## config.mk

```make
export PLATFORM = asap7
export DESIGN_NAME = fifo_rd_stream
export DESIGN_NICKNAME = d
export VERILOG_FILES = /design/src/rtl/fifo_rd_stream.sv
export SDC_FILE = /design/constraint.sdc
export NUM_CORES = 1
export LEC_CHECK = 0
export ABC_CLOCK_PERIOD_IN_PS = 160
export BUFFER_PORTS_ARGS = -buffer_cell BUFx2_ASAP7_75t_R
export CAP_MARGIN = 15
export CORE_MARGIN = 1.5
export CORE_UTILIZATION = 45
export CORNER = BC
export CTS_CLUSTER_DIAMETER = 8
export DETAILED_ROUTE_END_ITERATION = 10
export PLACE_DENSITY_LB_ADDON = 0.3
export SYNTH_ARGS = -nofsm -noshare
export SYNTH_HDL_FRONTEND = slang
export SYNTH_SLANG_ARGS = --single-unit
export TNS_END_PERCENT = 30
```

## constraint.sdc

```tcl
# times in ps, capacitances in fF
create_clock -name rclk -period 160 [get_ports rclk]
set_input_delay 0 -clock rclk [delete_from_list [all_inputs] [get_ports rclk]]
set_output_delay 0 -clock rclk [all_outputs]
set_load 1 [all_outputs]
```

## src/rtl/fifo_rd_stream.sv

```systemverilog
// Read-side stream consumer for the async FIFO: credit-based pop generation into a
// 3-entry register buffer, presented as valid/ready. Optional read-level logic under RD_LEVEL_EN.
module fifo_rd_stream #(
  parameter int DATASIZE  = 8,
  parameter int ADDRSIZE  = 4,
  parameter int AE_THRESH = 1
) (
  input  logic                rclk,
  input  logic                rrst_n,
  input  logic                rempty,
  input  logic [DATASIZE-1:0] rdata,
  output logic                rinc,
  output logic                m_valid,
  input  logic                m_ready,
  output logic [DATASIZE-1:0] m_data
`ifdef RD_LEVEL_EN
  ,
  input  logic [ADDRSIZE:0]   rq2_wptr,
  input  logic [ADDRSIZE:0]   rptr,
  output logic [ADDRSIZE:0]   rlevel,
  output logic                ralmost_empty
`endif
);

  localparam int DEPTH = 3;

  logic [DATASIZE-1:0] buf_reg [DEPTH];
  logic [1:0]          head_reg;
  logic [1:0]          tail_reg;
  logic [1:0]          cnt_reg;
  logic [1:0]          cnt_next;
  logic                pend_reg;
  logic                accept;
  logic [2:0]          credit_used;

  function automatic logic [1:0] ptr_inc(input logic [1:0] p);
    return (p == 2'd2) ? 2'd0 : p + 2'd1;
  endfunction

  // Credit counts buffered words plus the one still in flight from memory,
  // so rinc never depends on m_ready.
  assign credit_used = {1'b0, cnt_reg} + {2'b00, pend_reg};
  assign rinc        = rrst_n & ~rempty & (credit_used <= 3'd2);
  assign accept      = m_valid & m_ready;
  assign m_valid     = (cnt_reg != 2'd0);
  assign m_data      = buf_reg[head_reg];

  always_comb begin
    cnt_next = cnt_reg;
    case ({pend_reg, accept})
      2'b10:   cnt_next = cnt_reg + 2'd1;
      2'b01:   cnt_next = cnt_reg - 2'd1;
      default: cnt_next = cnt_reg;
    endcase
  end

  always_ff @(posedge rclk or negedge rrst_n) begin
    if (!rrst_n) begin
      pend_reg <= 1'b0;
      head_reg <= 2'd0;
      tail_reg <= 2'd0;
      cnt_reg  <= 2'd0;
    end else begin
      pend_reg <= rinc;
      cnt_reg  <= cnt_next;
      if (pend_reg) tail_reg <= ptr_inc(tail_reg);
      if (accept)   head_reg <= ptr_inc(head_reg);
    end
  end

  for (genvar gi = 0; gi < DEPTH; gi++) begin : g_buf
    localparam logic [1:0] IDX = 2'(gi);
    always_ff @(posedge rclk or negedge rrst_n) begin
      if (!rrst_n)                          buf_reg[gi] <= '0;
      else if (pend_reg && tail_reg == IDX) buf_reg[gi] <= rdata;
    end
  end

  capture_into_full : assert property (@(posedge rclk) disable iff (!rrst_n)
    !(pend_reg && cnt_reg == 2'd3));

`ifdef RD_LEVEL_EN
  localparam logic [ADDRSIZE:0] AE_LIM = AE_THRESH[ADDRSIZE:0];

  logic [ADDRSIZE:0] wbin;
  logic [ADDRSIZE:0] rbin;
  logic [ADDRSIZE:0] level_next;
  logic [ADDRSIZE:0] rlevel_reg;
  logic              ae_reg;

  for (genvar gi = 0; gi <= ADDRSIZE; gi++) begin : g_g2b
    assign wbin[gi] = ^rq2_wptr[ADDRSIZE:gi];
    assign rbin[gi] = ^rptr[ADDRSIZE:gi];
  end

  // Modular subtraction handles pointer wrap; words already buffered are not counted.
  assign level_next = wbin - rbin;

  always_ff @(posedge rclk or negedge rrst_n) begin
    if (!rrst_n) begin
      rlevel_reg <= '0;
      ae_reg     <= 1'b1;
    end else begin
      rlevel_reg <= level_next;
      ae_reg     <= (level_next <= AE_LIM);
    end
  end

  assign rlevel        = rlevel_reg;
  assign ralmost_empty = ae_reg;
`endif

endmodule

```

## asap7_excerpts/config.mk

```make
# Excerpt of asap7/config.mk
# A value set with ?= is a default, which the design's own settings replace.
export DONT_USE_CELLS          = *x1p*_ASAP7* *xp*_ASAP7*
export DONT_USE_CELLS          += SDF* ICG*
export MIN_ROUTING_LAYER       ?= M2
export MIN_CLK_ROUTING_LAYER   ?= M4
export MAX_ROUTING_LAYER       ?= M7
```

## asap7_excerpts/tech.lef

```lef
# Excerpt of asap7/lef/asap7_tech_1x_201209.lef
LAYER M1
  TYPE ROUTING ;
  DIRECTION VERTICAL ;
  PITCH 0.036 ;
  WIDTH 0.018 ;
END M1
LAYER M2
  TYPE ROUTING ;
  DIRECTION HORIZONTAL ;
  WIDTH 0.018 ;
  PITCH 0.045 0.036 ;
END M2
LAYER M3
  TYPE ROUTING ;
  DIRECTION VERTICAL ;
  PITCH 0.036 ;
  WIDTH 0.018 ;
END M3
LAYER M4
  TYPE ROUTING ;
  DIRECTION HORIZONTAL ;
  PITCH 0.048 ;
  WIDTH 0.024 ;
END M4
LAYER M5
  TYPE ROUTING ;
  DIRECTION VERTICAL ;
  PITCH 0.048 ;
  WIDTH 0.024 ;
END M5
LAYER M6
  TYPE ROUTING ;
  DIRECTION HORIZONTAL ;
  PITCH 0.064 ;
  WIDTH 0.032 ;
END M6
LAYER M7
  TYPE ROUTING ;
  DIRECTION VERTICAL ;
  PITCH 0.064 ;
  WIDTH 0.032 ;
  TYPE ROUTING ;
  DIRECTION VERTICAL ;
END M7
# Excerpt of asap7/lef/asap7sc7p5t_28_R_1x_220121a.lef
SITE asap7sc7p5t
  CLASS CORE ;
  SIZE 0.054 BY 0.270 ;
END asap7sc7p5t
```

## asap7_excerpts/setRC.tcl

```tcl
# Excerpt of asap7/setRC.tcl
# Resistance in kohm and capacitance in fF, per um of wire. Final timing uses extracted values instead.
set_layer_rc -layer M2 -resistance 4.62311E-02 -capacitance 1.84542E-01
set_layer_rc -layer M3 -resistance 3.63251E-02 -capacitance 1.53955E-01
set_layer_rc -layer M4 -resistance 2.03083E-02 -capacitance 1.89434E-01
set_layer_rc -layer M5 -resistance 1.93005E-02 -capacitance 1.71593E-01
set_layer_rc -layer M6 -resistance 1.18619E-02 -capacitance 1.76146E-01
set_layer_rc -layer M7 -resistance 1.25311E-02 -capacitance 1.47030E-01
set_wire_rc -signal -resistance 3.23151E-02 -capacitance 1.73323E-01
set_wire_rc -clock -resistance 5.13971E-02 -capacitance 1.44549E-01
```

## asap7_excerpts/cells.lib

```liberty
/* Parts of the Liberty data used for synthesis and timing (excerpt, values as in the source).
   Cells: for some kinds of gate, the type with the most instances after synthesis of run 1. Some
   cells of the worst setup path after synthesis of run 1 are included. Delay tables are given for
   some arcs of that path, cut to the rows and columns near its slews and loads. Further tables are
   examples, with their first few index points only. All files have the units and conditions of the
   first. Other cells, attributes and tables are omitted. */
/* asap7/lib/NLDM/asap7sc7p5t_INVBUF_RVT_FF_nldm_220122.lib.gz */
library (asap7sc7p5t_INVBUF_RVT_FF_nldm_211120) {
  delay_model : table_lookup;
  capacitive_load_unit (1,ff);
  leakage_power_unit : "1pW";
  time_unit : "1ps";
  voltage_unit : "1V";
  nom_temperature : 0;
  nom_voltage : 0.77;
  operating_conditions (PVT_0P77V_0C) {
    process : 1;
    temperature : 0;
    voltage : 0.77;
  }
  lu_table_template (delay_template_7x7_x1) {
    variable_1 : input_net_transition;
    variable_2 : total_output_net_capacitance;
  }
  cell (BUFx6f_ASAP7_75t_R) {
    area : 0.1458;
    pin (Y) {
      direction : output;
      function : "A";
      timing () {
        related_pin : "A";
        timing_sense : positive_unate;
        timing_type : combinational;
        cell_fall (delay_template_7x7_x1) {
          index_1 ("5, 10, 20");
          index_2 ("5.76, 11.52");
          values ( \
            "13.293, 16.0337", \
            "14.9841, 17.745", \
            "18.0847, 20.795" \
          );
        }
      }
    }
    pin (A) {
      direction : input;
      capacitance : 1.33316;
      rise_capacitance : 1.33316;
      fall_capacitance : 1.32962;
    }
  }
  cell (INVx1_ASAP7_75t_R) {
    area : 0.04374;
    leakage_power () {
      value : 32.6162;
    }
    pin (Y) {
      direction : output;
      function : "!A";
    }
    pin (A) {
      direction : input;
      capacitance : 0.683716;
      rise_capacitance : 0.683678;
      fall_capacitance : 0.683716;
    }
  }
  cell (INVx2_ASAP7_75t_R) {
    area : 0.05832;
    pin (Y) {
      direction : output;
      function : "!A";
      timing () {
        related_pin : "A";
        timing_sense : negative_unate;
        timing_type : combinational;
        cell_rise (delay_template_7x7_x1) {
          index_1 ("5, 10, 20");
          index_2 ("1.44, 2.88, 5.76");
          values ( \
            "4.89116, 6.83512, 10.7036", \
            "6.27745, 8.52927, 12.3304", \
            "8.25895, 11.2629, 15.8389" \
          );
        }
      }
    }
    pin (A) {
      direction : input;
      capacitance : 1.32045;
      rise_capacitance : 1.31949;
      fall_capacitance : 1.32045;
    }
  }
}
/* asap7/lib/NLDM/asap7sc7p5t_OA_RVT_FF_nldm_211120.lib.gz */
library (asap7sc7p5t_OA_RVT_FF_nldm_211120) {
  lu_table_template (delay_template_7x7_x1) {
    variable_1 : input_net_transition;
    variable_2 : total_output_net_capacitance;
  }
  power_lut_template (power_template_7x7_x1) {
    variable_1 : input_transition_time;
    variable_2 : total_output_net_capacitance;
  }
  cell (OA21x2_ASAP7_75t_R) {
    area : 0.10206;
    leakage_power () {
      value : 118.393;
    }
    pin (Y) {
      direction : output;
      function : "(A1 * B) + (A2 * B)";
      timing () {
        related_pin : "A2";
        timing_sense : positive_unate;
        timing_type : combinational;
        cell_rise (delay_template_7x7_x1) {
          index_1 ("5, 10, 20, 40");
          index_2 ("1.44, 2.88");
          values ( \
            "15.2143, 17.7537", \
            "16.5926, 19.1316", \
            "19.3188, 21.8512", \
            "23.0486, 25.6471" \
          );
        }
      }
      internal_power () {
        related_pin : "B";
        when : "(!A1 * A2)";
        rise_power (power_template_7x7_x1) {
          index_1 ("5, 10, 20");
          index_2 ("1.44, 2.88");
          values ( \
            "0.2211, 0.231332", \
            "0.215092, 0.224645", \
            "0.210249, 0.217085" \
          );
        }
      }
    }
    pin (A1) {
      direction : input;
      capacitance : 0.618357;
      rise_capacitance : 0.61012;
      fall_capacitance : 0.618357;
    }
    pin (A2) {
      direction : input;
      capacitance : 0.64849;
      rise_capacitance : 0.64849;
      fall_capacitance : 0.648421;
    }
    pin (B) {
      direction : input;
      capacitance : 0.636321;
      rise_capacitance : 0.636321;
      fall_capacitance : 0.629252;
    }
  }
}
/* asap7/lib/NLDM/asap7sc7p5t_SIMPLE_RVT_FF_nldm_211120.lib.gz */
library (asap7sc7p5t_SIMPLE_RVT_FF_nldm_250407) {
  lu_table_template (delay_template_7x7) {
    variable_1 : input_net_transition;
    variable_2 : total_output_net_capacitance;
  }
  cell (AND3x4_ASAP7_75t_R) {
    area : 0.20412;
    pin (Y) {
      direction : output;
      function : "(A * B * C)";
      timing () {
        related_pin : "B";
        timing_sense : positive_unate;
        timing_type : combinational;
        cell_rise (delay_template_7x7) {
          index_1 ("5, 10, 20");
          index_2 ("2.88, 5.76");
          values ( \
            "20.2671, 23.2201", \
            "21.4105, 24.361", \
            "23.5079, 26.4497" \
          );
        }
      }
    }
    pin (A) {
      direction : input;
      capacitance : 1.08526;
      rise_capacitance : 1.08323;
      fall_capacitance : 1.08526;
    }
    pin (B) {
      direction : input;
      capacitance : 1.04071;
      rise_capacitance : 1.04071;
      fall_capacitance : 1.00843;
    }
    pin (C) {
      direction : input;
      capacitance : 1.07619;
      rise_capacitance : 1.07619;
      fall_capacitance : 1.0428;
    }
  }
}
/* asap7/lib/NLDM/asap7sc7p5t_SEQ_RVT_FF_nldm_220123.lib */
library (asap7sc7p5t_SEQ_RVT_FF_nldm_220123) {
  lu_table_template (delay_template_7x7) {
    variable_1 : input_net_transition;
    variable_2 : total_output_net_capacitance;
  }
  power_lut_template (passive_power_template_7x1) {
    variable_1 : input_transition_time;
  }
  cell (DFFASRHQNx1_ASAP7_75t_R) {
    area : 0.37908;
    leakage_power () {
      value : 190.671;
    }
    pin (QN) {
      direction : output;
      function : "IQN";
      timing () {
        related_pin : "CLK";
        timing_sense : non_unate;
        timing_type : rising_edge;
        cell_fall (delay_template_7x7) {
          index_1 ("5, 10, 20");
          index_2 ("0.72, 1.44");
          values ( \
            "36.5224, 40.4407", \
            "38.0546, 41.9779", \
            "40.8568, 44.7739" \
          );
        }
      }
    }
    pin (CLK) {
      direction : input;
      capacitance : 0.503152;
      rise_capacitance : 0.503152;
      fall_capacitance : 0.502958;
      internal_power () {
        when : "(!D * !RESETN * !SETN * !QN)";
        rise_power (passive_power_template_7x1) {
          index_1 ("5, 10");
          values ( \
            "0.3345, 0.32966" \
          );
        }
      }
    }
    pin (D) {
      direction : input;
      capacitance : 0.623429;
      rise_capacitance : 0.623429;
      fall_capacitance : 0.620511;
    }
    pin (RESETN) {
      direction : input;
      capacitance : 0.802909;
      rise_capacitance : 0.802909;
      fall_capacitance : 0.800303;
    }
    pin (SETN) {
      direction : input;
      capacitance : 1.16446;
      rise_capacitance : 1.16211;
      fall_capacitance : 1.16446;
    }
    ff (IQN,IQNN) {
      clear : "!SETN";
      clocked_on : "CLK";
      next_state : "!D";
      preset : "!RESETN";
    }
  }
}
```

-- Cells and area after synthesis of run 1, for the excerpt's cell types
- instances and area (cell type ; number ; area of all instances (sq um)):
    DFFASRHQNx1 ; 31 ; 11.751
    INVx1 ; 28 ; 1.225
    OA21x2 ; 18 ; 1.837
    BUFx6f ; 3 ; 0.437
    AND3x4 ; 1 ; 0.204
    INVx2 ; 1 ; 0.058
    types not in the excerpt (19) ; 89 ; 8.690
    total ; 171 ; 24.203

-- Cell delays on the worst setup path before layout of run 1
Ideal clock, no wire load.
- path kind: reg2reg
- launch clock arrival: 0.0 ps
- arc by arc (cell type ; arc ; edge in and out ; input slew (ps) ; output load (fF) ; arc delay (ps)):
    DFFASRHQNx1 ; CLK to QN ; rise to fall ; 0.0 ; 1.33 ; 38.3
    BUFx6f ; A to Y ; fall to fall ; 18.3 ; 6.12 ; 17.7
    INVx2 ; A to Y ; fall to rise ; 8.9 ; 1.69 ; 6.4
    BUFx4f ; A to Y ; rise to rise ; 7.5 ; 6.49 ; 15.9
    AND3x4 ; B to Y ; rise to rise ; 12.8 ; 5.19 ; 24.4
    OA21x2 ; A2 to Y ; rise to rise ; 14.2 ; 0.62 ; 16.3
- data arrival time: 119.0 ps
- required time: 145.4 ps
- slack: 26.4 ps

==> impl_metrics.env, run 1 <==
export IMPL_grtUsageTotal=0.0552
export IMPL_dieArea_um2=107
export IMPL_violations="negative setup slack"
export IMPL_ys_warn_count=1
export IMPL_cp_arrival_ps=171
export IMPL_path_buf_inv=2
export IMPL_largest_reg_flops=24
export IMPL_cts_buffers=5
export IMPL_status="finished with violations"
export IMPL_setup_viol=7
export IMPL_syn2layout_area_growth_pct=27.0
export IMPL_dieHeight_um=10.3
export IMPL_io_pins=22
export IMPL_clk_latency_ps=38
export IMPL_crit_family="flip-flops"
export IMPL_gr_total_overflow=0
export IMPL_power_density_nw_per_um2=50000
export IMPL_post_cts_setup_buffers=0
export IMPL_crit_path_max_incr_delay_ps=45
export IMPL_relSlewSlack=0.778
export IMPL_most_common_layout_cells="43 x BUFx2, 31 x DFFASRHQNx1, 31 x TIEHIx1"
export IMPL_vias=1842
export IMPL_worst_path_max_fanout=20
export IMPL_clk_path_buf_depth=2
export IMPL_m4_length_um=48
export IMPL_startpoint_type="flip-flop"
export IMPL_switchingPower_mw=0.520
export IMPL_layout_commonest_cell="BUFx2"
export IMPL_drive_gt1_frac=0.409
export IMPL_synth_cell_types=25
export IMPL_required_ps=160
export IMPL_vias_per_cell=6.16
export IMPL_wl_um=472
export IMPL_path_clk_slew_ps=21
export IMPL_worst_hold_slack_ps=2.35
export IMPL_core_um2=51.2
export IMPL_wl_m2_um=178
export IMPL_swShare=0.339
export IMPL_grt_max_degree=32
export IMPL_worst_slew_pin_slew_ps=71.1
export IMPL_cpMaxStageDelayCell="DFFASRHQNx1"
export IMPL_port_buffers=21
export IMPL_maxCapViolations=0
export IMPL_synthCells=171
export IMPL_ys_seq_area_frac=0.486
export IMPL_fin_crit_ps=171
export IMPL_power_mw=1.54
export IMPL_place_area_um2=28.1
export IMPL_drt_iter0_drc=15
export IMPL_rsz0062_at_grt="true"
export IMPL_postLayoutCellArea_um2=30.7
export IMPL_clock_skew_ps=3.44
export IMPL_start_util=0.473
export IMPL_intPower_mw=1.02
export IMPL_path_class="reg -> out"
export IMPL_cts_root_buf="BUFx2"
export IMPL_clockPowerShare=0.144
export IMPL_diodes=0
export IMPL_hold_class="in -> reg"
export IMPL_dr_wl_m3_um=225
export IMPL_min_period_over_period=1.07
export IMPL_crit_path_end_kind="primary output"
export IMPL_drc=0
export IMPL_place_congestion=0.507
export IMPL_drt_pass1_iter_count=4
export IMPL_clock_sinks=31
export IMPL_ir_drop_mv=8.45
export IMPL_final_setup_worst_slack_ps=-10.9
export IMPL_first_global_vias=1703
export IMPL_fmax_mhz=5850
export IMPL_dp_hpwl_um=324
export IMPL_power_leakage_nw=14.3
export IMPL_drv_slew=0
export IMPL_hold_violations=0
export IMPL_tritoncts="built"
export IMPL_ant_nets=0
export IMPL_ys_ff_latch=31
export IMPL_die_x_um=10.3
export IMPL_rows=26
export IMPL_fillerInstances=286
export IMPL_synth_area_um2=24.2
export IMPL_grt_first_pass_wirelength_um=772
export IMPL_finalNetCount=258
export IMPL_power_frac_comb=0.497
export IMPL_h_tree_depth=2
export IMPL_avgSynthCellArea_um2=0.142
export IMPL_seq_power_share=0.359
export IMPL_wl_per_cell_um=1.58
export IMPL_crit_chain="BUFx6f -> NAND2x1 -> OA211x2 -> AO21x1 -> BUFx3"
routing by layer:
metal / up-vias / track usage / part of all wire
M1: 700 / - / -
M2: 1001 / 0.126 / 0.38
M3: 121 / 0.106 / 0.48
M4: 20 / 0.0164 / 0.10
M5: 0 / 0.0204 / 0.040
M6: 0 / 0 / 0
M7: - / 0 / 0
path summary, 6_finish.rpt:
path / start / end / slack, ps / cells past startpoint
hold reg to reg: buf_reg[19] / buf_reg[19] / 41 / 1
hold / removal: m_ready / head_reg[1] / 2 / 4
max in group asynchronous: rrst_n / buf_reg[11] / 137 / 4
min in group asynchronous: rrst_n / tail_reg[1] / 4 / 4
setup / recovery: head_reg[0] / m_data[4] / -11 / 5
setup reg to reg: tail_reg[1] / buf_reg[23] / 10 / 3
cell type report:
class	instances	area [um^2]	area share
clock inverter	1	0.0729	0.00237
sequential	31	11.8	0.382
clock buffer	7	0.773	0.0251
timing repair buffer	52	4.17	0.136
inverter	30	1.41	0.0460
tie	31	1.36	0.0441
tap	52	1.52	0.0493
multi-input combinational	95	9.68	0.315
worst min-delay path: stages:
cell,delay (ps)
BUFx2,10
BUFx2,16
AND4x1,14
AO21x1,12
what timing repair did:
item,4_1_cts,5_1_grt
gates cloned,0,0
gates resized for setup,9,1
pin swaps,0,1
hold endpoints to repair,58,2
endpoints found under the setup margin,8,9
hold buffers,20,2
through the flow:
stage,setup WS (ps),util,setup TNS [ps],std cells
CTS,-9.45,0.597,-56.5,297
floorplan,26.4,-,0,201
global placement,14.5,0.549,0,269
global route,-17.4,0.601,-107,299
finish,-10.9,0.601,-59.1,299
detailed placement,14.9,0.549,0,269
synth_stat cells:
cell type	n	share of area
DFFASRHQNx1	31	0.49
INVx1	28	0.051
OA21x2	18	0.076
OR4x1	16	0.067
AO21x1	12	0.043
NAND2x1	11	0.040
AND4x1	10	0.042
OA211x2	8	0.039
AO21x2	7	0.030
BUFx3	7	0.025
AND3x1	3	0.011
BUFx2	3	0.0090
BUFx6f	3	0.018
AOI21x1	2	0.0096
OR3x1	2	0.0072
AND2x2	1	0.0036
AND3x4	1	0.0084
BUFx4f	1	0.0048
INVx2	1	0.0024
INVx6	1	0.0048
NAND2x2	1	0.0060
OAI21x1	1	0.0048
OR2x2	1	0.0036
TIEHIx1	1	0.0018
XNOR2x2	1	0.0066
power groups by stage:
stage / logic [mW] / clock network, mW / registers, mW
after global routing: 0.805 / 0.229 / 0.559
after CTS: 0.764 / 0.220 / 0.553
after detailed placement: 0.727 / 0 / 0.561
after floorplan: 0.606 / 0 / 0.546
final: 0.764 / 0.220 / 0.552
after global placement: 0.723 / 0 / 0.558
cells by family (layout without fill, tap and decap cells):
kind of cell / Yosys count / after routing / share of synthesized area
xor+xnor: 1 / 1 / 0.00663
compound gates: 48 / 48 / 0.202
buf+inv: 44 / 90 / 0.115
flops: 31 / 31 / 0.486
simple gates: 46 / 46 / 0.189
other cells: 1 / 31 / 0.00181
Note: power is estimated with default switching activity, not from simulation.
==> run 2, diff against run 1 <==
BUFFER_PORTS_ARGS = -buffer_cell BUFx4_ASAP7_75t_R   (was -buffer_cell BUFx2_ASAP7_75t_R)
==> run 2 against run 1 <==
Against the previous run:
- the run still ends with negative setup slack unresolved
- non-clock buffer count shrank 8
- routed wire length shrank 2.8%
- maximum frequency grew 0.95%
- largest power group unchanged
- clock-buffer cell count grew 1
- total power grew 1.3%
- clock power shrank 8%
- sequential cell count is the same
- critical path depth is the same
- worst setup slack gained 1.6 ps
- critical endpoint unchanged
- largest cell class unchanged
==> impl_metrics.env, run 2 (synthesis results as in run 1) <==
export IMPL_status="finished with violations"
export IMPL_violations="negative setup slack"
export IMPL_port_buffers=21
export IMPL_power_leakage_nw=14.4
export IMPL_fin_crit_ps=169
export IMPL_io_pins=22
export IMPL_wl_per_cell_um=1.58
export IMPL_ant_nets=0
export IMPL_clock_sinks=31
export IMPL_place_congestion=0.508
export IMPL_path_clk_slew_ps=20
export IMPL_cpMaxStageDelayCell="DFFASRHQNx1"
export IMPL_final_setup_worst_slack_ps=-9.26
export IMPL_relSlewSlack=0.684
export IMPL_required_ps=160
export IMPL_hold_violations=0
export IMPL_dieArea_um2=107
export IMPL_rows=26
export IMPL_fin_tns_setup_ps=-53.2
export IMPL_setup_viol=7
export IMPL_ir_drop_mv=9.11
export IMPL_gr_total_overflow=0
export IMPL_hold_class="in -> reg"
export IMPL_wl_um=459
export IMPL_cts_root_buf="BUFx2"
export IMPL_path_class="reg -> out"
export IMPL_fmax_mhz=5910
export IMPL_min_period_over_period=1.06
export IMPL_crit_chain="BUFx6f -> NAND2x1 -> OA211x2 -> AO21x1 -> BUFx4f"
export IMPL_core_um2=51.2
export IMPL_min_delay_start="rrst_n"
export IMPL_worst_hold_slack_ps=4.03
export IMPL_crit_path_max_incr_delay_ps=44
export IMPL_first_global_vias=1577
export IMPL_vias_per_cell=6.01
export IMPL_drive_gt1_frac=0.385
export IMPL_maxCapViolations=0
export IMPL_finalNetCount=250
export IMPL_drv_slew=0
export IMPL_cts_buffers=5
export IMPL_grt_max_degree=32
export IMPL_r2r_start="tail_reg[1]"
export IMPL_multi_input_area_um2=9.62
export IMPL_diodes=0
export IMPL_drt_pass1_iter_count=4
export IMPL_worst_slew_pin_slew_ps=101
export IMPL_grtUsageTotal=0.0539
export IMPL_most_common_layout_cells="31 x DFFASRHQNx1, 31 x TIEHIx1, 28 x INVx1"
export IMPL_vias=1748
export IMPL_cp_arrival_ps=169
export IMPL_die_x_um=10.3
export IMPL_grt_first_pass_wirelength_um=746
export IMPL_largest_reg_flops=24
export IMPL_dieHeight_um=10.3
export IMPL_seq_area_um2=11.8
export IMPL_power_density_nw_per_um2=50700
export IMPL_crit_path_end_kind="primary output"
export IMPL_clk_path_buf_depth=2
export IMPL_drt_iter0_drc=16
export IMPL_drc=0
export IMPL_start_util=0.473
export IMPL_fillerInstances=273
export IMPL_clk_latency_ps=37
export IMPL_clock_skew_ps=3.58
export IMPL_startpoint_type="flip-flop"
export IMPL_post_cts_setup_buffers=0
export IMPL_dp_hpwl_um=317
export IMPL_worst_path_max_fanout=20
export IMPL_tritoncts="built"
export IMPL_startpoint="head_reg[0]"
export IMPL_syn2layout_area_growth_pct=26.7
export IMPL_h_tree_depth=2
export IMPL_rsz0062_at_grt="true"
run 2: worst paths after layout:
path	end	slack, ps	cells after the start
min in group asynchronous	pend_reg	15	4
min	pend_reg	4	4
max	m_data[4]	-9	5
max in group asynchronous	buf_reg[18]	120	4
min reg2reg	buf_reg[19]	41	1
max reg2reg	buf_reg[18]	11	3
run 2: through the flow:
stage	total power [mW]	instances	area, um^2	setup slack, ps	utilization
5_1_grt	1.61	291	30.7	-15.0	0.599
3_5_place_dp	1.34	268	28.7	17.4	0.560
2_1_floorplan	1.15	201	25.5	26.4	-
4_1_cts	1.56	291	30.6	-11.9	0.598
3_3_place_gp	1.34	268	28.7	16.0	0.560
6_report	1.56	291	30.7	-9.26	0.599
run 2: routing by layer:
metal,GRT usage,vias up,routed length [um]
M1,-,684,-
M2,0.118,965,182
M3,0.106,81,229
M4,0.0201,18,31
M5,0.0181,0,16
M6,0,0,0
M7,0,-,0
run 2: critical path: cells and delay by family (launching register included):
| family | cells | cell delay [ps] |
|---|---|---|
| buffers and inverters | 2 | 34 |
| DFF | 1 | 44 |
| and+or+nand+nor | 1 | 7 |
| AOI/OAI and AO/OA | 2 | 43 |
run 2: what timing repair did:
action,in CTS,in global routing
gates resized for setup,5,3
endpoints found under the setup margin,9,9
hold buffers,15,0
pin swaps,2,4
hold endpoints to repair,43,0
run 2: where the power goes:
part           internal, mW  total, mW  switching [mW]
clock                 0.106      0.202          0.0961
sequential            0.479      0.551          0.0718
combinational         0.452      0.802           0.350
total                  1.04       1.56           0.518
run 2: layout make-up:
class | instances | share of cell area
Sequential cell | 31 | 0.383
Clock buffer | 8 | 0.0257
Timing Repair Buffer | 44 | 0.138
Tap cell | 52 | 0.0495
Tie cell | 31 | 0.0442
Multi-Input combinational cell | 95 | 0.314
Inverter | 30 | 0.0456
